Note: the PDK is modified. The flow below ran on IHP SG13G2 with a modified .lib file, in which the cells' delays, pin capacitances and power were randomly rescaled. The results are therefore not those of the original IHP SG13G2. The other PDK files (.lef, .gds, wire RC) are unchanged.

File: src/rtl/if_id_if.sv
// Fetch-side and decode-side signals of the IF/ID pipeline register.
// The stage takes the slave modport; the fetch unit and decode side take the master modport.
interface if_id_if #(
   parameter int CNT_W = 16
) ();
   logic [31:0]      inst_i;
   logic [31:0]      pc_i;
   logic             fetch_valid_i;
   logic             fetch_ready_o;
   logic             stallHold_i;
   logic             flush_i;
   logic [31:0]      inst_o;
   logic [31:0]      pc_o;
   logic             valid_o;
   logic [CNT_W-1:0] stall_cnt_o;
   logic [CNT_W-1:0] flush_cnt_o;

   modport slave (
      input  inst_i, pc_i, fetch_valid_i, stallHold_i, flush_i,
      output fetch_ready_o, inst_o, pc_o, valid_o, stall_cnt_o, flush_cnt_o
   );

   modport master (
      output inst_i, pc_i, fetch_valid_i, stallHold_i, flush_i,
      input  fetch_ready_o, inst_o, pc_o, valid_o, stall_cnt_o, flush_cnt_o
   );
endinterface

File: src/rtl/if_id_stage.sv
// IF/ID pipeline register with a one-entry skid buffer, flush squashing and
// saturating stall/flush event counters.
module if_id_stage #(
   parameter int          CNT_W    = 16,
   parameter logic [31:0] NOP_INST = 32'h00000000
) (
   input  logic    clk_i,
   input  logic    rst_i,
   if_id_if.slave  bus
);
   localparam logic [CNT_W-1:0] CNT_MAX = '1;

   logic [31:0]      r_inst_reg, r_inst_next;
   logic [31:0]      r_pc_reg,   r_pc_next;
   logic             r_valid_reg, r_valid_next;
   logic [31:0]      s_inst_reg, s_inst_next;
   logic [31:0]      s_pc_reg,   s_pc_next;
   logic             s_valid_reg, s_valid_next;
   logic [CNT_W-1:0] stall_cnt_reg, stall_cnt_next;
   logic [CNT_W-1:0] flush_cnt_reg, flush_cnt_next;
   logic             accept;

   // Ready depends only on the skid slot, so there is no input-to-ready path.
   assign bus.fetch_ready_o = !s_valid_reg;
   assign accept            = bus.fetch_valid_i && !s_valid_reg;

   always_comb begin
      r_inst_next    = r_inst_reg;
      r_pc_next      = r_pc_reg;
      r_valid_next   = r_valid_reg;
      s_inst_next    = s_inst_reg;
      s_pc_next      = s_pc_reg;
      s_valid_next   = s_valid_reg;
      stall_cnt_next = stall_cnt_reg;
      flush_cnt_next = flush_cnt_reg;

      if (bus.flush_i) begin
         // Wrong-path contents and the word presented this cycle are all dropped.
         r_inst_next  = NOP_INST;
         r_pc_next    = '0;
         r_valid_next = 1'b0;
         s_inst_next  = NOP_INST;
         s_pc_next    = '0;
         s_valid_next = 1'b0;
         if (flush_cnt_reg != CNT_MAX)
            flush_cnt_next = flush_cnt_reg + 1'b1;
      end else if (bus.stallHold_i) begin
         if (accept) begin
            s_inst_next  = bus.inst_i;
            s_pc_next    = bus.pc_i;
            s_valid_next = 1'b1;
         end
         if (r_valid_reg && (stall_cnt_reg != CNT_MAX))
            stall_cnt_next = stall_cnt_reg + 1'b1;
      end else if (s_valid_reg) begin
         // Drain the parked word first to keep program order.
         r_inst_next  = s_inst_reg;
         r_pc_next    = s_pc_reg;
         r_valid_next = 1'b1;
         s_inst_next  = accept ? bus.inst_i : NOP_INST;
         s_pc_next    = accept ? bus.pc_i   : '0;
         s_valid_next = accept;
      end else begin
         r_inst_next  = accept ? bus.inst_i : NOP_INST;
         r_pc_next    = accept ? bus.pc_i   : '0;
         r_valid_next = accept;
      end
   end

   always_ff @(posedge clk_i) begin
      if (rst_i) begin
         r_inst_reg    <= NOP_INST;
         r_pc_reg      <= '0;
         r_valid_reg   <= 1'b0;
         s_inst_reg    <= NOP_INST;
         s_pc_reg      <= '0;
         s_valid_reg   <= 1'b0;
         stall_cnt_reg <= '0;
         flush_cnt_reg <= '0;
      end else begin
         r_inst_reg    <= r_inst_next;
         r_pc_reg      <= r_pc_next;
         r_valid_reg   <= r_valid_next;
         s_inst_reg    <= s_inst_next;
         s_pc_reg      <= s_pc_next;
         s_valid_reg   <= s_valid_next;
         stall_cnt_reg <= stall_cnt_next;
         flush_cnt_reg <= flush_cnt_next;
      end
   end

   assign bus.inst_o      = r_inst_reg;
   assign bus.pc_o        = r_pc_reg;
   assign bus.valid_o     = r_valid_reg;
   assign bus.stall_cnt_o = stall_cnt_reg;
   assign bus.flush_cnt_o = flush_cnt_reg;
endmodule
File: src/flat_wrapper.sv
// flat-port wrapper written by rule: the top's interface ports become plain ports
module if_id_stage_flat 
#(
   parameter int          CNT_W    = 16,
   parameter logic [31:0] NOP_INST = 32'h00000000
)
  (clk_i, rst_i, bus_inst_i, bus_pc_i, bus_fetch_valid_i, bus_stallHold_i, bus_flush_i, bus_fetch_ready_o, bus_inst_o, bus_pc_o, bus_valid_o, bus_stall_cnt_o, bus_flush_cnt_o);
  if_id_if #(.CNT_W(CNT_W)) bus_i ();
  input  logic clk_i;
  input  logic rst_i;
  input wire logic [$bits(bus_i.inst_i)-1:0] bus_inst_i;
  input wire logic [$bits(bus_i.pc_i)-1:0] bus_pc_i;
  input wire logic [$bits(bus_i.fetch_valid_i)-1:0] bus_fetch_valid_i;
  input wire logic [$bits(bus_i.stallHold_i)-1:0] bus_stallHold_i;
  input wire logic [$bits(bus_i.flush_i)-1:0] bus_flush_i;
  output wire logic [$bits(bus_i.fetch_ready_o)-1:0] bus_fetch_ready_o;
  output wire logic [$bits(bus_i.inst_o)-1:0] bus_inst_o;
  output wire logic [$bits(bus_i.pc_o)-1:0] bus_pc_o;
  output wire logic [$bits(bus_i.valid_o)-1:0] bus_valid_o;
  output wire logic [$bits(bus_i.stall_cnt_o)-1:0] bus_stall_cnt_o;
  output wire logic [$bits(bus_i.flush_cnt_o)-1:0] bus_flush_cnt_o;
  assign bus_i.inst_i = bus_inst_i;
  assign bus_i.pc_i = bus_pc_i;
  assign bus_i.fetch_valid_i = bus_fetch_valid_i;
  assign bus_i.stallHold_i = bus_stallHold_i;
  assign bus_i.flush_i = bus_flush_i;
  assign bus_fetch_ready_o = bus_i.fetch_ready_o;
  assign bus_inst_o = bus_i.inst_o;
  assign bus_pc_o = bus_i.pc_o;
  assign bus_valid_o = bus_i.valid_o;
  assign bus_stall_cnt_o = bus_i.stall_cnt_o;
  assign bus_flush_cnt_o = bus_i.flush_cnt_o;
  if_id_stage #(.CNT_W(CNT_W), .NOP_INST(NOP_INST)) u_core (.clk_i(clk_i), .rst_i(rst_i), .bus(bus_i));
endmodule
File: config.mk
export PLATFORM = ihp-sg13g2
export DESIGN_NAME = if_id_stage_flat
export DESIGN_NICKNAME = d
export VERILOG_FILES = /design/src/rtl/if_id_if.sv /design/src/rtl/if_id_stage.sv /design/src/flat_wrapper.sv
export SDC_FILE = /design/constraint.sdc
export NUM_CORES = 1
export LEC_CHECK = 0
export ABC_AREA = 1
export BUFFER_PORTS_ARGS = -buffer_cell sg13g2_buf_4
export CORE_MARGIN = 20
export CORE_UTILIZATION = 50
export DETAILED_ROUTE_END_ITERATION = 7
export GPL_TIMING_DRIVEN = 0
export HOLD_SLACK_MARGIN = 0.1
export LIB_FILES = /design/modified/sg13g2_stdcell_typ_1p20V_25C.lib
export MAX_ROUTING_LAYER = Metal4
export PLACE_DENSITY_LB_ADDON = 0.08
export SLEW_MARGIN = 20
export SYNTH_ARGS = -nofsm -noshare
export SYNTH_HDL_FRONTEND = slang
export SYNTH_SLANG_ARGS = --single-unit
File: constraint.sdc
create_clock -name clk_i -period 3.56 [get_ports clk_i]
set_clock_uncertainty 0.1 [all_clocks]
set_input_delay 0.712 -clock clk_i [delete_from_list [all_inputs] [get_ports clk_i]]
set_output_delay 0.712 -clock clk_i [all_outputs]
set_load 0.03 [all_outputs]
File: ihp-sg13g2_excerpts/config.mk
# Excerpt of ihp-sg13g2/config.mk
# A value set with ?= is a default, which the design's own settings replace.
export DONT_USE_CELLS += \
sg13g2_lgcp_1 \
sg13g2_sighold \
sg13g2_slgcp_1 \
sg13g2_dfrbp_2
export MIN_ROUTING_LAYER    ?= Metal2
export MAX_ROUTING_LAYER    ?= Metal5
File: ihp-sg13g2_excerpts/tech.lef
# Excerpt of ihp-sg13g2/lef/sg13g2_tech.lef
LAYER Metal1
  TYPE ROUTING ;
  DIRECTION HORIZONTAL ;
  PITCH 0.42 ;
  WIDTH 0.16 ;
END Metal1
LAYER Metal2
  TYPE ROUTING ;
  DIRECTION VERTICAL ;
  PITCH 0.48 ;
  WIDTH 0.20 ;
END Metal2
LAYER Metal3
  TYPE ROUTING ;
  DIRECTION HORIZONTAL ;
  PITCH 0.42 ;
  WIDTH 0.20 ;
END Metal3
LAYER Metal4
  TYPE ROUTING ;
  DIRECTION VERTICAL ;
  PITCH 0.48 ;
  WIDTH 0.20 ;
END Metal4
LAYER Metal5
  TYPE ROUTING ;
  DIRECTION HORIZONTAL ;
  PITCH 0.42 ;
  WIDTH 0.20 ;
END Metal5
# Excerpt of ihp-sg13g2/lef/sg13g2_stdcell.lef
SITE CoreSite
  CLASS CORE ;
  SIZE 0.48 BY 3.78 ;
END CoreSite
File: ihp-sg13g2_excerpts/setRC.tcl
# Excerpt of ihp-sg13g2/setRC.tcl
# kohm/um and pF/um, for estimates until the routed wires are extracted.
set_layer_rc -layer Metal2 -resistance 2.53519E-03 -capacitance 1.69121E-04
set_layer_rc -layer Metal3 -resistance 1.54329E-03 -capacitance 1.82832E-04
set_layer_rc -layer Metal4 -resistance 6.31424E-04 -capacitance 1.66454E-04
set_layer_rc -layer Metal5 -resistance 6.84051E-04 -capacitance 8.57431E-05
set_wire_rc -signal -resistance 2.07259E-03 -capacitance 1.73072E-04
set_wire_rc -clock -resistance 2.48603E-03 -capacitance 1.44812E-04
File: ihp-sg13g2_excerpts/modified/cells.lib
/* Modified .lib (not the original IHP SG13G2 values) */
/* Excerpt of the modified library that the flow read. Cells: for some kinds of gate, the type with
   the most total area after synthesis (run 1). It also covers part of the worst setup path after
   layout (run 1). Some of that path's arcs have their delay table, with only the index points near
   the path's slews and loads. Of an arc's conditions, only those that set its delay on the path are
   kept. The other tables are samples, cut to their first index points. Other cells, attributes and
   tables are omitted. */
/* /design/modified/sg13g2_stdcell_typ_1p20V_25C.lib (modified) */
library (sg13g2_stdcell_typ_1p20V_25C) {
  delay_model : table_lookup;
  capacitive_load_unit (1,pf);
  leakage_power_unit : "1pW";
  time_unit : "1ns";
  voltage_unit : "1V";
  nom_voltage : 1.2;
  power_lut_template (POWER_7x7ds1) {
    variable_1 : input_transition_time;
    variable_2 : total_output_net_capacitance;
  }
  lu_table_template (TIMING_DELAY_7x7ds1) {
    variable_1 : input_net_transition;
    variable_2 : total_output_net_capacitance;
  }
  power_lut_template (passive_POWER_7x1ds1) {
    variable_1 : input_transition_time;
  }
  cell (sg13g2_a21oi_1) {
    area : 9.072;
    cell_leakage_power : 112.187;
    pin (Y) {
      direction : "output";
      function : "!((A1*A2)+B1)";
      max_capacitance : 0.3;
      internal_power () {
        related_pin : "B1";
        rise_power (POWER_7x7ds1) {
          index_1 ("0.0186, 0.0966");
          index_2 ("0.001, 0.0234, 0.039");
          values ( \
            "0.00174178, 0.0020893, 0.00205724", \
            "0.00169561, 0.00189601, 0.00193331" \
          );
        }
      }
    }
    pin (A1) {
      direction : "input";
      capacitance : 0.00262211;
    }
    pin (A2) {
      direction : "input";
      capacitance : 0.00265306;
    }
    pin (B1) {
      direction : "input";
      capacitance : 0.00250411;
    }
  }
  cell (sg13g2_a22oi_1) {
    area : 10.8486;
    pin (Y) {
      direction : "output";
      function : "!((A1*A2)+(B1*B2))";
      max_capacitance : 0.3;
      timing () {
        related_pin : "A1";
        timing_sense : negative_unate;
        timing_type : combinational;
        when : "(A2 * B1)";
        cell_fall (TIMING_DELAY_7x7ds1) {
          index_1 ("0.0186, 0.0966");
          index_2 ("0.001, 0.0234");
          values ( \
            "0.0400399, 0.125703", \
            "0.0684776, 0.163538" \
          );
        }
      }
    }
    pin (A1) {
      direction : "input";
      capacitance : 0.00270014;
    }
    pin (A2) {
      direction : "input";
      capacitance : 0.00269325;
    }
    pin (B1) {
      direction : "input";
      capacitance : 0.00264295;
    }
    pin (B2) {
      direction : "input";
      capacitance : 0.00262339;
    }
  }
  cell (sg13g2_and2_1) {
    area : 9.072;
    cell_leakage_power : 104.584;
    pin (X) {
      direction : "output";
      function : "(A*B)";
      max_capacitance : 0.3;
      timing () {
        related_pin : "A";
        timing_sense : positive_unate;
        timing_type : combinational;
        cell_rise (TIMING_DELAY_7x7ds1) {
          index_1 ("0.0186, 0.0966");
          index_2 ("0.001, 0.0234");
          values ( \
            "0.0424304, 0.0864525", \
            "0.0630318, 0.107677" \
          );
        }
      }
    }
    pin (A) {
      direction : "input";
      capacitance : 0.00241543;
    }
    pin (B) {
      direction : "input";
      capacitance : 0.00240931;
    }
  }
  cell (sg13g2_buf_1) {
    area : 7.2576;
    cell_leakage_power : 103.698;
    pin (X) {
      direction : "output";
      function : "A";
      max_capacitance : 0.3;
    }
    pin (A) {
      direction : "input";
      capacitance : 0.00217285;
    }
  }
  cell (sg13g2_buf_4) {
    area : 14.5152;
    pin (X) {
      direction : "output";
      function : "A";
      max_capacitance : 1.2;
      timing () {
        related_pin : "A";
        timing_sense : positive_unate;
        timing_type : combinational;
        cell_rise (TIMING_DELAY_7x7ds1) {
          index_1 ("0.0186, 0.0966");
          index_2 ("0.001, 0.0936, 0.156");
          values ( \
            "0.0467694, 0.0966715, 0.125726", \
            "0.0742909, 0.124974, 0.153877" \
          );
        }
      }
    }
    pin (A) {
      direction : "input";
      capacitance : 0.00355406;
    }
  }
  cell (sg13g2_dfrbpq_1) {
    area : 48.9888;
    cell_leakage_power : 530.937;
    pin (Q) {
      direction : "output";
      function : "IQ";
      max_capacitance : 0.3;
      timing () {
        related_pin : "CLK";
        timing_sense : non_unate;
        timing_type : rising_edge;
        cell_rise (TIMING_DELAY_7x7ds1) {
          index_1 ("0.0186, 0.0966, 0.174");
          index_2 ("0.001, 0.0234, 0.039");
          values ( \
            "0.0984766, 0.13958, 0.166869", \
            "0.122146, 0.163612, 0.190974", \
            "0.138318, 0.179707, 0.207063" \
          );
        }
      }
    }
    pin (CLK) {
      direction : "input";
      capacitance : 0.00307434;
      internal_power () {
        rise_power (passive_POWER_7x1ds1) {
          index_1 ("0.0186, 0.0966");
          values ( \
            "0.0115991, 0.0111935" \
          );
        }
      }
    }
    pin (D) {
      direction : "input";
      capacitance : 0.00157578;
    }
    pin (RESET_B) {
      direction : "input";
      capacitance : 0.00564619;
    }
    ff (IQ,IQN) {
      clear : "RESET_B'";
      clocked_on : "CLK";
      next_state : "D";
    }
  }
  cell (sg13g2_inv_1) {
    area : 5.4432;
    cell_leakage_power : 45.9923;
    pin (Y) {
      direction : "output";
      function : "!(A)";
      max_capacitance : 0.3;
      timing () {
        related_pin : "A";
        timing_sense : negative_unate;
        timing_type : combinational;
        cell_rise (TIMING_DELAY_7x7ds1) {
          index_1 ("0.0186, 0.0966");
          index_2 ("0.001, 0.0234");
          values ( \
            "0.0180969, 0.0747093", \
            "0.0350534, 0.112094" \
          );
        }
      }
      internal_power () {
        related_pin : "A";
        rise_power (POWER_7x7ds1) {
          index_1 ("0.0186, 0.0966, 0.174");
          index_2 ("0.001, 0.0234, 0.039");
          values ( \
            "0.00122988, 0.00158155, 0.00157671", \
            "0.00122952, 0.00138579, 0.00144788", \
            "0.00137813, 0.00134067, 0.00137818" \
          );
        }
      }
    }
    pin (A) {
      direction : "input";
      capacitance : 0.00220794;
    }
  }
  cell (sg13g2_nand2_1) {
    area : 7.2576;
    cell_leakage_power : 82.8705;
    pin (Y) {
      direction : "output";
      function : "!(A*B)";
      max_capacitance : 0.3;
      timing () {
        related_pin : "A";
        timing_sense : negative_unate;
        timing_type : combinational;
        cell_fall (TIMING_DELAY_7x7ds1) {
          index_1 ("0.0966, 0.174");
          index_2 ("0.001, 0.0234");
          values ( \
            "0.0598123, 0.187127", \
            "0.0743232, 0.227354" \
          );
        }
      }
    }
    pin (A) {
      direction : "input";
      capacitance : 0.00305909;
    }
    pin (B) {
      direction : "input";
      capacitance : 0.00315681;
    }
  }
  cell (sg13g2_nor2_1) {
    area : 7.2576;
    pin (Y) {
      direction : "output";
      function : "!(A+B)";
      max_capacitance : 0.3;
      timing () {
        related_pin : "B";
        timing_sense : negative_unate;
        timing_type : combinational;
        cell_rise (TIMING_DELAY_7x7ds1) {
          index_1 ("0.0186, 0.0966");
          index_2 ("0.001, 0.0234, 0.039");
          values ( \
            "0.0294183, 0.139344, 0.214121", \
            "0.0484042, 0.168646, 0.243506" \
          );
        }
      }
    }
    pin (A) {
      direction : "input";
      capacitance : 0.00316231;
    }
    pin (B) {
      direction : "input";
      capacitance : 0.00303582;
    }
  }
  cell (sg13g2_nor3_1) {
    area : 9.072;
    cell_leakage_power : 79.8706;
    pin (Y) {
      direction : "output";
      function : "!(A+B+C)";
      max_capacitance : 0.3;
    }
    pin (A) {
      direction : "input";
      capacitance : 0.00313142;
    }
    pin (B) {
      direction : "input";
      capacitance : 0.00314315;
    }
    pin (C) {
      direction : "input";
      capacitance : 0.00301471;
    }
  }
  cell (sg13g2_o21ai_1) {
    area : 9.072;
    cell_leakage_power : 139.304;
    pin (Y) {
      direction : "output";
      function : "!((A1+A2)*B1)";
      max_capacitance : 0.3;
      timing () {
        related_pin : "A1";
        timing_sense : negative_unate;
        timing_type : combinational;
        cell_rise (TIMING_DELAY_7x7ds1) {
          index_1 ("0.0186, 0.0966, 0.174");
          index_2 ("0.001, 0.0234");
          values ( \
            "0.0621626, 0.207973", \
            "0.0886739, 0.23811", \
            "0.105912, 0.263901" \
          );
        }
      }
    }
    pin (A1) {
      direction : "input";
      capacitance : 0.00293325;
    }
    pin (A2) {
      direction : "input";
      capacitance : 0.00290632;
    }
    pin (B1) {
      direction : "input";
      capacitance : 0.00279238;
    }
  }
  cell (sg13g2_tiehi) {
    area : 7.2576;
    cell_leakage_power : 76.6473;
    pin (L_HI) {
      direction : "output";
      function : "1";
    }
  }
  cell (sg13g2_xor2_1) {
    area : 14.5152;
    cell_leakage_power : 260.592;
    pin (X) {
      direction : "output";
      function : "(A^B)";
      max_capacitance : 0.3;
      timing () {
        related_pin : "A";
        timing_sense : non_unate;
        timing_type : combinational;
        cell_rise (TIMING_DELAY_7x7ds1) {
          index_1 ("0.0186, 0.0966");
          index_2 ("0.001, 0.0234");
          values ( \
            "0.0428701, 0.139187", \
            "0.0637579, 0.16335" \
          );
        }
      }
    }
    pin (A) {
      direction : "input";
      capacitance : 0.00551546;
    }
    pin (B) {
      direction : "input";
      capacitance : 0.00493019;
    }
  }
}
Results with the modified .lib:
* Use of the excerpt's cells after synthesis (run 1)
Cells by type:
- dfrbpq_1 | count 162, area of all instances 7936.2 um^2
- a21oi_1 | count 139, area of all instances 1261.0 um^2
- inv_1 | count 143, area of all instances 778.4 um^2
- a22oi_1 | count 64, area of all instances 694.3 um^2
- and2_1 | count 68, area of all instances 616.9 um^2
- o21ai_1 | count 65, area of all instances 589.7 um^2
- nand2_1 | count 69, area of all instances 500.8 um^2
- nor3_1 | count 50, area of all instances 453.6 um^2
- buf_1 | count 62, area of all instances 450.0 um^2
- nor2_1 | count 48, area of all instances 348.4 um^2
- xor2_1 | count 12, area of all instances 174.2 um^2
- buf_4 | count 2, area of all instances 29.0 um^2
- tiehi | count 1, area of all instances 7.3 um^2
- other types (11) | count 50, area of all instances 667.7 um^2
- all cells | count 935, area of all instances 14507.3 um^2

* Cell delays on the worst setup path of the routed design (run 1)
Extracted parasitics: loads include the wires, and delays are computed at the effective capacitance, not at the whole load.
Launch: path type input to register, input arrival 0.7120 ns
Arc by arc:
- buf_4 | pins A -> X, edge in and out rise -> rise, input wire delay 0.0001 ns, input slew 0.0001 ns, fanout 1, load 0.0120 pF, arc delay 0.0461 ns
- inv_1 | pins A -> Y, edge in and out rise -> fall, input wire delay 0.0002 ns, input slew 0.0187 ns, fanout 3, load 0.0114 pF, arc delay 0.0389 ns
- nor2_1 | pins B -> Y, edge in and out fall -> rise, input wire delay 0.0001 ns, input slew 0.0352 ns, fanout 2, load 0.0074 pF, arc delay 0.0656 ns
- buf_1 | pins A -> X, edge in and out rise -> rise, input wire delay 0.0000 ns, input slew 0.0655 ns, fanout 3, load 0.0204 pF, arc delay 0.0836 ns
- buf_1 | pins A -> X, edge in and out rise -> rise, input wire delay 0.0005 ns, input slew 0.0601 ns, fanout 8, load 0.0579 pF, arc delay 0.1506 ns
- buf_1 | pins A -> X, edge in and out rise -> rise, input wire delay 0.0015 ns, input slew 0.1586 ns, fanout 3, load 0.0262 pF, arc delay 0.1147 ns
- buf_1 | pins A -> X, edge in and out rise -> rise, input wire delay 0.0004 ns, input slew 0.0749 ns, fanout 8, load 0.0516 pF, arc delay 0.1438 ns
- nand2_1 | pins A -> Y, edge in and out rise -> fall, input wire delay 0.0008 ns, input slew 0.1417 ns, fanout 2, load 0.0073 pF, arc delay 0.1084 ns
- inv_1 | pins A -> Y, edge in and out fall -> rise, input wire delay 0.0001 ns, input slew 0.0808 ns, fanout 1, load 0.0047 pF, arc delay 0.0435 ns
- a22oi_1 | pins A1 -> Y, edge in and out rise -> fall, input wire delay 0.0000 ns, input slew 0.0337 ns, fanout 1, load 0.0065 pF, arc delay 0.0670 ns
- inv_1 | pins A -> Y, edge in and out fall -> rise, input wire delay 0.0001 ns, input slew 0.0688 ns, fanout 1, load 0.0025 pF, arc delay 0.0336 ns
At the end point: arrival time 1.6118 ns, required time 3.6118 ns, setup slack 2.0000 ns

Results with the modified .lib:
==> flow_summary.json, run 1 <==
{
  "nWellTaps": 0,
  "setup_tns_ns": 0,
  "synth_comb_area_leader": "compound AO/OA/AOI/OAI gates",
  "clk_path_buf_depth": 3,
  "start_util_pct": 51.34,
  "first_global_vias": 7519,
  "die_y_microns": 210.4,
  "max_slew_margin_pct": 92.71,
  "crit_start": "bus_fetch_valid_i",
  "io_buffers": 165,
  "period_needed_ns": 1.560,
  "cts.clk_slew.worst_paths_ns": 0.02,
  "finalInstanceArea_sq_um": 20080,
  "violations": "fanout limit",
  "finalHoldViolations": 0,
  "synthTopCellsByArea": "dfrbpq_1, a21oi_1, inv_1, a22oi_1, and2_1",
  "fin_crit_sh_pct": 43.82,
  "drv_cap": 0,
  "cp.arrival_ns": 1.61,
  "grt_use_metal4_pct": 0.4376,
  "final_common_cell": "buf_4",
  "crit_path_end_kind": "flop",
  "h-tree-depth": 5,
  "ys_seq_area_share_pct": 54.70,
  "drive_above_1_share_pct": 16.85,
  "drt_iter0_drc": 321,
  "postPlaceCellArea_sq_um": 18550,
  "avgViaCountPerCell": 5.314,
  "hold_start": "u_core.bus.stall_cnt_o[15]$_SDFFE_PP0P_",
  "drv_fanout": 1,
  "finalWeightedCongestion": 0.6810,
  "routedWlPerCell_microns": 23.93,
  "syn2layout_area_growth_pct": 38.38,
  "syn_area_sq_um": 14510,
  "yosysWarnings": 1,
  "max_stage_delay_ns": 0.15,
  "use_metal2_pct": 24.52,
  "reg2reg_slack_ns": 2.10,
  "grt_max_degree": 17,
  "postRouteAntennaNets": 0,
  "crit_chain": "buf_4 -> inv_1 -> nor2_1 -> buf_1 -> buf_1 -> buf_1 -> buf_1 -> nand2_1 -> inv_1 -> a22oi_1 -> inv_1",
  "crit_path_max_fanout": 8,
  "grt-busiest-layer": "Metal2",
  "coreArea_sq_um": 28260,
  "setup_ws_ns": 2.000,
  "path_class": "in2reg",
  "nets": 1446,
  "synth-simple-area-share_pct": 15.57,
  "cts_tree": "built",
  "wirelength_mm": 32.95,
  "drtPass1Iterations": 5,
  "synthCells": 935,
  "synth.top_cell.area_share_pct": 54.70,
  "max_clock_freq_ghz": 0.6410,
  "die_w_microns": 210.4,
  "synth_compound_area_share_pct": 17.54,
  "cts_made_buffers": 49,
  "required_ns": 3.61,
  "mostFrequentLayoutCells": "buf_4, dfrbpq_1, tiehi, inv_1, a21oi_1",
  "rsz0062_at_grt": "no",
  "grt_overflow": 0,
  "reg2reg_from": "u_core.bus.flush_cnt_o[0]$_SDFFE_PP0P_",
  "clk_latency_ns": 0.23,
  "post_cts_resized": 0,
  "die_area_sq_um": 44250,
  "avgSynthCellArea_sq_um": 15.52,
  "setup_viol": 0,
  "cp-start-kind": "primary input",
  "antenna_cells": 0,
  "cts-root-buf": "buf_8",
  "ys_seq_elements": 162,
  "muxShareOfSynthArea_pct": 0,
  "yosys.area_share.xor_xnor_pct": 2.301,
  "outcome": "complete, but fails checks",
  "grt_antenna_before_repair": 0,
  "grt_use_total_pct": 13.82,
  "io_pins": 167,
  "hpwl_mm": 25.85,
  "min_path_type": "reg2reg",
  "yosysTopAreaCell": "dfrbpq_1",
  "p_leak_nw": 759.0,
  "timing.hold.ws_ns": 0.1162,
  "drv_slew": 0,
  "pre_cts_ws_ns": 1.792,
  "slowest_stage": "buf_1",
  "cts_num_sinks": 162,
  "num_vias": 7317,
  "post-route-util_pct": 71.05,
  "drc": 0,
  "synth_cell_types": 24,
  "use_metal3_pct": 15.89,
  "cts_hold_buf": 0,
  "powerDensity_nw_per_um2": 241.2,
  "std_cell_rows": 44,
  "peakVddDrop_v": 0.003448,
  "postCtsSetupRepairBufs": 0,
  "worst_pin_slew_ns": 0.1827,
  "grt_pass1_wl_mm": 50.92,
  "path_common_cell": "buf_1"
}
layer usage:
metal,wire [microns],up-vias
Metal1,-,3926
Metal2,16690,3212
Metal5,0,-
Metal4,1343,0
Metal3,14910,179
stage by stage:
stage	instances	total power, mW
after global placement	1261	2.971
after floorplan	1096	2.843
after global routing	1377	4.980
after detailed placement	1326	2.994
after CTS	1377	4.856
final	1377	4.843
where the power goes:
| part | internal (mW) | switching (mW) |
|---|---|---|
| clock network | 1.24 | 0.621 |
| registers | 2.66 | 0.0209 |
| logic | 0.108 | 0.190 |
| total | 4.01 | 0.831 |
cells in the mapped netlist:
library cell / instances
buf_2: 3
nor2_1: 48
and4_1: 2
and4_2: 1
tiehi: 1
and2_1: 68
nand2_1: 69
and3_1: 10
nor3_1: 50
xor2_1: 12
buf_4: 2
nor2b_2: 1
buf_1: 62
a21oi_1: 139
buf_8: 6
inv_1: 143
and3_2: 2
a22oi_1: 64
xnor2_1: 11
dfrbpq_1: 162
nor2b_1: 12
nand3_1: 1
o21ai_1: 65
nor2_2: 1
worst max-delay path, delay by kind of cell:
family	cells	cell delay, ns
AND/OR/NAND/NOR	2	0.18
buffers and inverters	8	0.64
AO/OA/AOI/OAI	1	0.07
cell type report:
class	count	area, sq um
Multi-Input combinational cell	556	5140
Timing Repair Buffer	230	2867
Clock buffer	51	1533
Buffer	73	647.7
Sequential cell	162	7936
Tie cell	162	1176
Inverter	143	778.4
Fill cell	1363	8183
worst paths after layout:
path                                                  end  cells past startpoint
setup reg to reg   u_core.bus.flush_cnt_o[0]$_SDFFE_PP0P_                     16
setup / recovery       u_core.s_inst_reg[30]$_SDFFE_PP0P_                     11
hold reg to reg   u_core.bus.stall_cnt_o[15]$_SDFFE_PP0P_                      2
hold / removal    u_core.bus.stall_cnt_o[15]$_SDFFE_PP0P_                      2
logic make-up (layout without fill, tap and decap cells):
kind of cell | count (synthesis) | in the layout
compound gates | 268 | 268
simple gates | 265 | 265
buf+inv | 216 | 497
flops | 162 | 162
xor+xnor | 23 | 23
other cells | 1 | 162
No activity file was read; power rests on OpenSTA's default activity.
==> run 2: changes to the inputs <==
==> constraint.sdc (replaced) <==
create_clock -name clk_i -period 1.4 [get_ports clk_i]
set_clock_uncertainty 0.1 [all_clocks]
set_input_delay 0.28 -clock clk_i [delete_from_list [all_inputs] [get_ports clk_i]]
set_output_delay 0.28 -clock clk_i [all_outputs]
set_load 0.03 [all_outputs]
Results with the modified .lib:
==> flow_summary.json, run 2 (synthesized netlist as in run 1, its figures left out) <==
{
  "drv_slew": 0,
  "grt_pass1_wl_mm": 51.61,
  "syn2layout_area_growth_pct": 42.70,
  "max_slew_margin_pct": 92.54,
  "cp-start-kind": "flop",
  "drtPass1Iterations": 4,
  "max_stage_delay_ns": 0.12,
  "crit_start": "u_core.bus.flush_cnt_o[0]$_SDFFE_PP0P_",
  "slowest_stage": "dfrbpq_2",
  "grt_antenna_before_repair": 0,
  "first_global_vias": 7647,
  "drt_iter0_drc": 315,
  "grt_use_total_pct": 13.97,
  "nets": 1485,
  "worst_pin_slew_ns": 0.1871,
  "start_util_pct": 51.34,
  "crit_path_max_fanout": 8,
  "path_class": "reg2reg",
  "reg2reg_from": "u_core.bus.flush_cnt_o[0]$_SDFFE_PP0P_",
  "clk_path_buf_depth": 3,
  "metal4RoutedLength_mm": 1.003,
  "timing.hold.ws_ns": 0.1112,
  "final_common_cell": "buf_4",
  "std_cell_rows": 44,
  "violations": "fanout limit",
  "cp.arrival_ns": 1.40,
  "cts_num_sinks": 162,
  "grt_max_degree": 17,
  "crit_chain": "and3_1 -> buf_8 -> and4_2 -> and3_1 -> buf_8 -> and3_1 -> buf_8 -> and3_2 -> and3_2 -> and3_1 -> buf_8 -> nor2b_2 -> buf_8 -> buf_8 -> xnor2_1 -> nor2_2",
  "cts_made_buffers": 49,
  "cts.clk_slew.worst_paths_ns": 0.02,
  "p_leak_nw": 724.0,
  "routedWlPerCell_microns": 23.74,
  "grt_overflow": 0,
  "cts_tree": "built",
  "die_w_microns": 210.4,
  "finalHoldViolations": 0,
  "die_area_sq_um": 44250,
  "avgViaCountPerCell": 5.292,
  "hpwl_mm": 25.85,
  "pre_cts_ws_ns": -0.04826,
  "metal2_length_mm": 17.56,
  "powerDensity_nw_per_um2": 598.0,
  "hold_start": "bus_inst_i[7]",
  "drv_cap": 0,
  "clk_latency_ns": 0.23,
  "postRouteAntennaNets": 0,
  "required_ns": 1.45,
  "drive_above_1_share_pct": 17.16,
  "setup_viol": 0,
  "wirelength_mm": 33.61,
  "power_frac_seq_pct": 55.1,
  "wl_metal3_mm": 15.05,
  "peakVddDrop_v": 0.008925,
  "io_pins": 167,
  "h-tree-depth": 5,
  "setup_ws_ns": 0.05110,
  "crit_path_end_kind": "flop",
  "max_clock_freq_ghz": 0.7413,
  "finalWeightedCongestion": 0.6810,
  "antenna_cells": 0,
  "min_path_type": "in2reg",
  "cts-root-buf": "buf_8",
  "outcome": "complete, but fails checks",
  "fin_crit_sh_pct": 96.35,
  "power.share.switching_pct": 17.19,
  "p_sw_mw": 2.128,
  "num_vias": 7493,
  "nWellTaps": 0,
  "io_buffers": 165,
  "die_y_microns": 210.4,
  "drc": 0,
  "period_needed_ns": 1.349,
  "coreArea_sq_um": 28260,
  "p_int_mw": 10.25,
  "path_common_cell": "buf_8",
  "drv_fanout": 1,
  "mostFrequentLayoutCells": "buf_4, tiehi, dfrbpq_1, inv_1, a21oi_1",
  "combPwrFrac_pct": 6.7,
  "clockPowerShare_pct": 38.2
}
==> run 2: cell types whose count changed in the layout (fill, tap and decap cells not counted), sizes merged <==
cell,change
buf,+6
dlygate4sd3,+33
==> run 2: worst paths after layout <==
kind	to	slack [ns]	cells after the start
worst max-delay path	u_core.bus.flush_cnt_o[0]$_SDFFE_PP0P_	0.05	16
worst min-delay path	u_core.bus.inst_o[7]$_SDFFE_PP0N_	0.11	3
worst max register to register	u_core.bus.flush_cnt_o[0]$_SDFFE_PP0P_	0.05	16
worst min register to register	u_core.bus.stall_cnt_o[15]$_SDFFE_PP0P_	0.12	2
==> run 2: metal layers <==
layer | share of wire [%] | track usage, %
Metal2 | 52 | 24.99
Metal3 | 45 | 16.02
Metal4 | 3.0 | 0.3182
Metal5 | 0 | -
==> run 2: worst max-delay path: cells and delay by family, from the launching register on <==
| kind | cells | cell delay [ns] |
|---|---|---|
| buffers and inverters | 6 | 0.30 |
| flip-flops | 1 | 0.12 |
| AND/OR/NAND/NOR | 9 | 0.70 |
| XOR/XNOR | 1 | 0.07 |
==> run 2: per-stage QoR <==
stage	utilization (%)	cells	total power, mW	setup TNS (ns)	instance area, sq um
floorplan	-	1096	7.230	0	15680
global placement	63.95	1261	7.555	0	18070
detailed placement	65.62	1326	7.612	-0.1226	18550
CTS	72.99	1410	12.41	0	20630
global route	73.27	1416	12.73	-0.01126	20710
finish	73.27	1416	12.38	0	20710
==> run 2: what timing repair did <==
item | 4_1_cts | 5_1_grt
setup endpoints to repair | 11 | 41
pin swaps | 0 | 2
hold buffers | 33 | 0
hold endpoints to repair | 33 | 0
gates resized for setup | 4 | 11
setup buffers | 0 | 6
==> run 2: power by group through the flow <==
stage	logic (mW)	clock network (mW)	registers, mW
finish	0.824	4.73	6.83
global route	0.912	4.99	6.83
CTS	0.814	4.77	6.83
detailed placement	0.752	0	6.86
global placement	0.699	0	6.86
floorplan	0.302	0	6.93
==> run 2: area by class of cell <==
type                            instances  area [sq um]
Inverter                              143         778.4
Tie cell                              162          1176
Fill cell                            1300          7555
Timing Repair Buffer                  269          3484
Multi-Input combinational cell        556          5140
Sequential cell                       162          7947
Clock buffer                           51          1533
Buffer                                 73         647.7
==> run 3: changes to the inputs <==
==> constraint.sdc (replaced) <==
create_clock -name clk_i -period 1.4 [get_ports clk_i]
set_clock_uncertainty 0.1 [all_clocks]
set_input_delay 0.07 -clock clk_i [delete_from_list [all_inputs] [get_ports clk_i]]
set_output_delay 0.07 -clock clk_i [all_outputs]
set_load 0.03 [all_outputs]
Results with the modified .lib:
==> flow_summary.json, run 3 (synthesized netlist as in run 1, its figures left out) <==
{
  "cts_tree": "built",
  "die_area_sq_um": 44250,
  "avgViaCountPerCell": 5.291,
  "grt_use_total_pct": 14.59,
  "setup_tns_ns": 0,
  "worst_pin_slew_ns": 0.1891,
  "grt_max_degree": 17,
  "final_common_cell": "buf_4",
  "grt_pass1_wl_mm": 54.06,
  "wl_metal3_mm": 15.38,
  "finalHoldViolations": 0,
  "finalInstanceArea_sq_um": 21500,
  "drv_cap": 0,
  "clk_path_buf_depth": 3,
  "crit_path_max_fanout": 8,
  "period_needed_ns": 1.350,
  "drtPass1Iterations": 4,
  "start_util_pct": 51.34,
  "first_global_vias": 7953,
  "drv_fanout": 1,
  "syn2layout_area_growth_pct": 48.17,
  "postRouteAntennaNets": 0,
  "nFillCells": 1219,
  "cts_num_sinks": 162,
  "cts.clk_slew.worst_paths_ns": 0.02,
  "die_w_microns": 210.4,
  "postPlaceCellArea_sq_um": 18550,
  "p_leak_nw": 683.3,
  "hpwl_mm": 25.85,
  "metal2_length_mm": 18.30,
  "drv_slew": 0,
  "seq_area_sq_um": 7947,
  "fin_crit_sh_pct": 96.46,
  "nets": 1534,
  "drive_above_1_share_pct": 16.52,
  "cts-root-buf": "buf_8",
  "max_slew_margin_pct": 92.46,
  "dp.cells": 1326,
  "drc": 0,
  "min_path_type": "reg2reg",
  "metal4RoutedLength_mm": 1.406,
  "setup_viol": 0,
  "multi_input_area_sq_um": 5140,
  "drt_iter0_drc": 368,
  "routedWlPerCell_microns": 23.95,
  "wirelength_mm": 35.08,
  "cp-start-kind": "flop",
  "path_class": "reg2reg",
  "die_y_microns": 210.4,
  "io_buffers": 165,
  "clk_latency_ns": 0.23,
  "peakVddDrop_v": 0.009074,
  "required_ns": 1.45,
  "setup_ws_ns": 0.04960,
  "coreArea_sq_um": 28260,
  "grt_overflow": 0,
  "violations": "fanout limit",
  "num_vias": 7751,
  "final_cell_count_no_fill": 1465,
  "nWellTaps": 0,
  "timing.hold.ws_ns": 0.1191,
  "antenna_cells": 0,
  "pre_cts_ws_ns": -0.04826,
  "h-tree-depth": 5,
  "io_pins": 167,
  "outcome": "complete, but fails checks",
  "cp.arrival_ns": 1.40,
  "grt_antenna_before_repair": 0,
  "powerDensity_nw_per_um2": 579.9,
  "finalWeightedCongestion": 0.6810,
  "max_clock_freq_ghz": 0.7405,
  "std_cell_rows": 44,
  "cts_made_buffers": 49,
  "crit_path_end_kind": "flop",
  "mostFrequentLayoutCells": "buf_4, tiehi, dfrbpq_1, inv_1, a21oi_1"
}
## run 3: cell types whose count changed in the layout (fill, tap and decap cells not counted)
cell,previous run,this run
buf_1,128,129
buf_4,171,170
dlygate4sd3_1,33,82
## run 3: final timing paths
check,startpoint,end,slack (ns),cells past startpoint
hold / removal,u_core.bus.stall_cnt_o[15]$_SDFFE_PP0P_,u_core.bus.stall_cnt_o[15]$_SDFFE_PP0P_,0.12,2
setup / recovery,u_core.bus.flush_cnt_o[0]$_SDFFE_PP0P_,u_core.bus.flush_cnt_o[0]$_SDFFE_PP0P_,0.05,16
hold reg to reg,u_core.bus.stall_cnt_o[15]$_SDFFE_PP0P_,u_core.bus.stall_cnt_o[15]$_SDFFE_PP0P_,0.12,2
setup reg to reg,u_core.bus.flush_cnt_o[0]$_SDFFE_PP0P_,u_core.bus.flush_cnt_o[0]$_SDFFE_PP0P_,0.05,16
## run 3: power breakdown
part           internal [mW]  total [mW]  switching (mW)
sequential              6.77        6.83          0.0524
combinational          0.388       0.905           0.517
clock                   3.15        4.74            1.58
total                   10.3        12.5            2.15
## run 3: metrics by stage
stage          util, %  power (mW)
3_5_place_dp     65.62       7.612
6_report         76.07       12.47
5_1_grt          76.07       12.82
2_1_floorplan        -       7.230
3_3_place_gp     63.95       7.555
4_1_cts          75.82       12.48
## run 3: cell type report
type / count / share of cell area [%]
flip-flops and latches: 162 / 36.97
multi-input cells: 556 / 23.91
repair buffers: 318 / 19.89
clock buffers: 51 / 7.131
tie cells: 162 / 5.469
inverters: 143 / 3.621
plain buffers: 73 / 3.013
## run 3: routing by layer
metal	track usage, %	share of wire, %	vias to the layer above
Metal5	-	0	-
Metal4	0.4475	4.0	0
Metal3	16.28	44	200
Metal2	26.56	52	3457
Metal1	-	-	4094
## run 3: worst max-delay path, cell delays in order, from the launching register on
cell and delay, ns:
dfrbpq_2 0.12, and3_1 0.09, buf_8 0.05, and4_2 0.12, and3_1 0.08, buf_8 0.05, and3_1 0.08, buf_8 0.05
and3_2 0.08, and3_2 0.09, and3_1 0.08, buf_8 0.05, nor2b_2 0.03, buf_8 0.05, buf_8 0.05, xnor2_1 0.07
nor2_2 0.04
## run 3: what timing repair did
action	CTS	global route
hold buffers	82	0
pin swaps	0	3
gates resized for setup	4	9
setup endpoints to repair	11	21
setup buffers	0	6
endpoints found under the hold margin	156	0
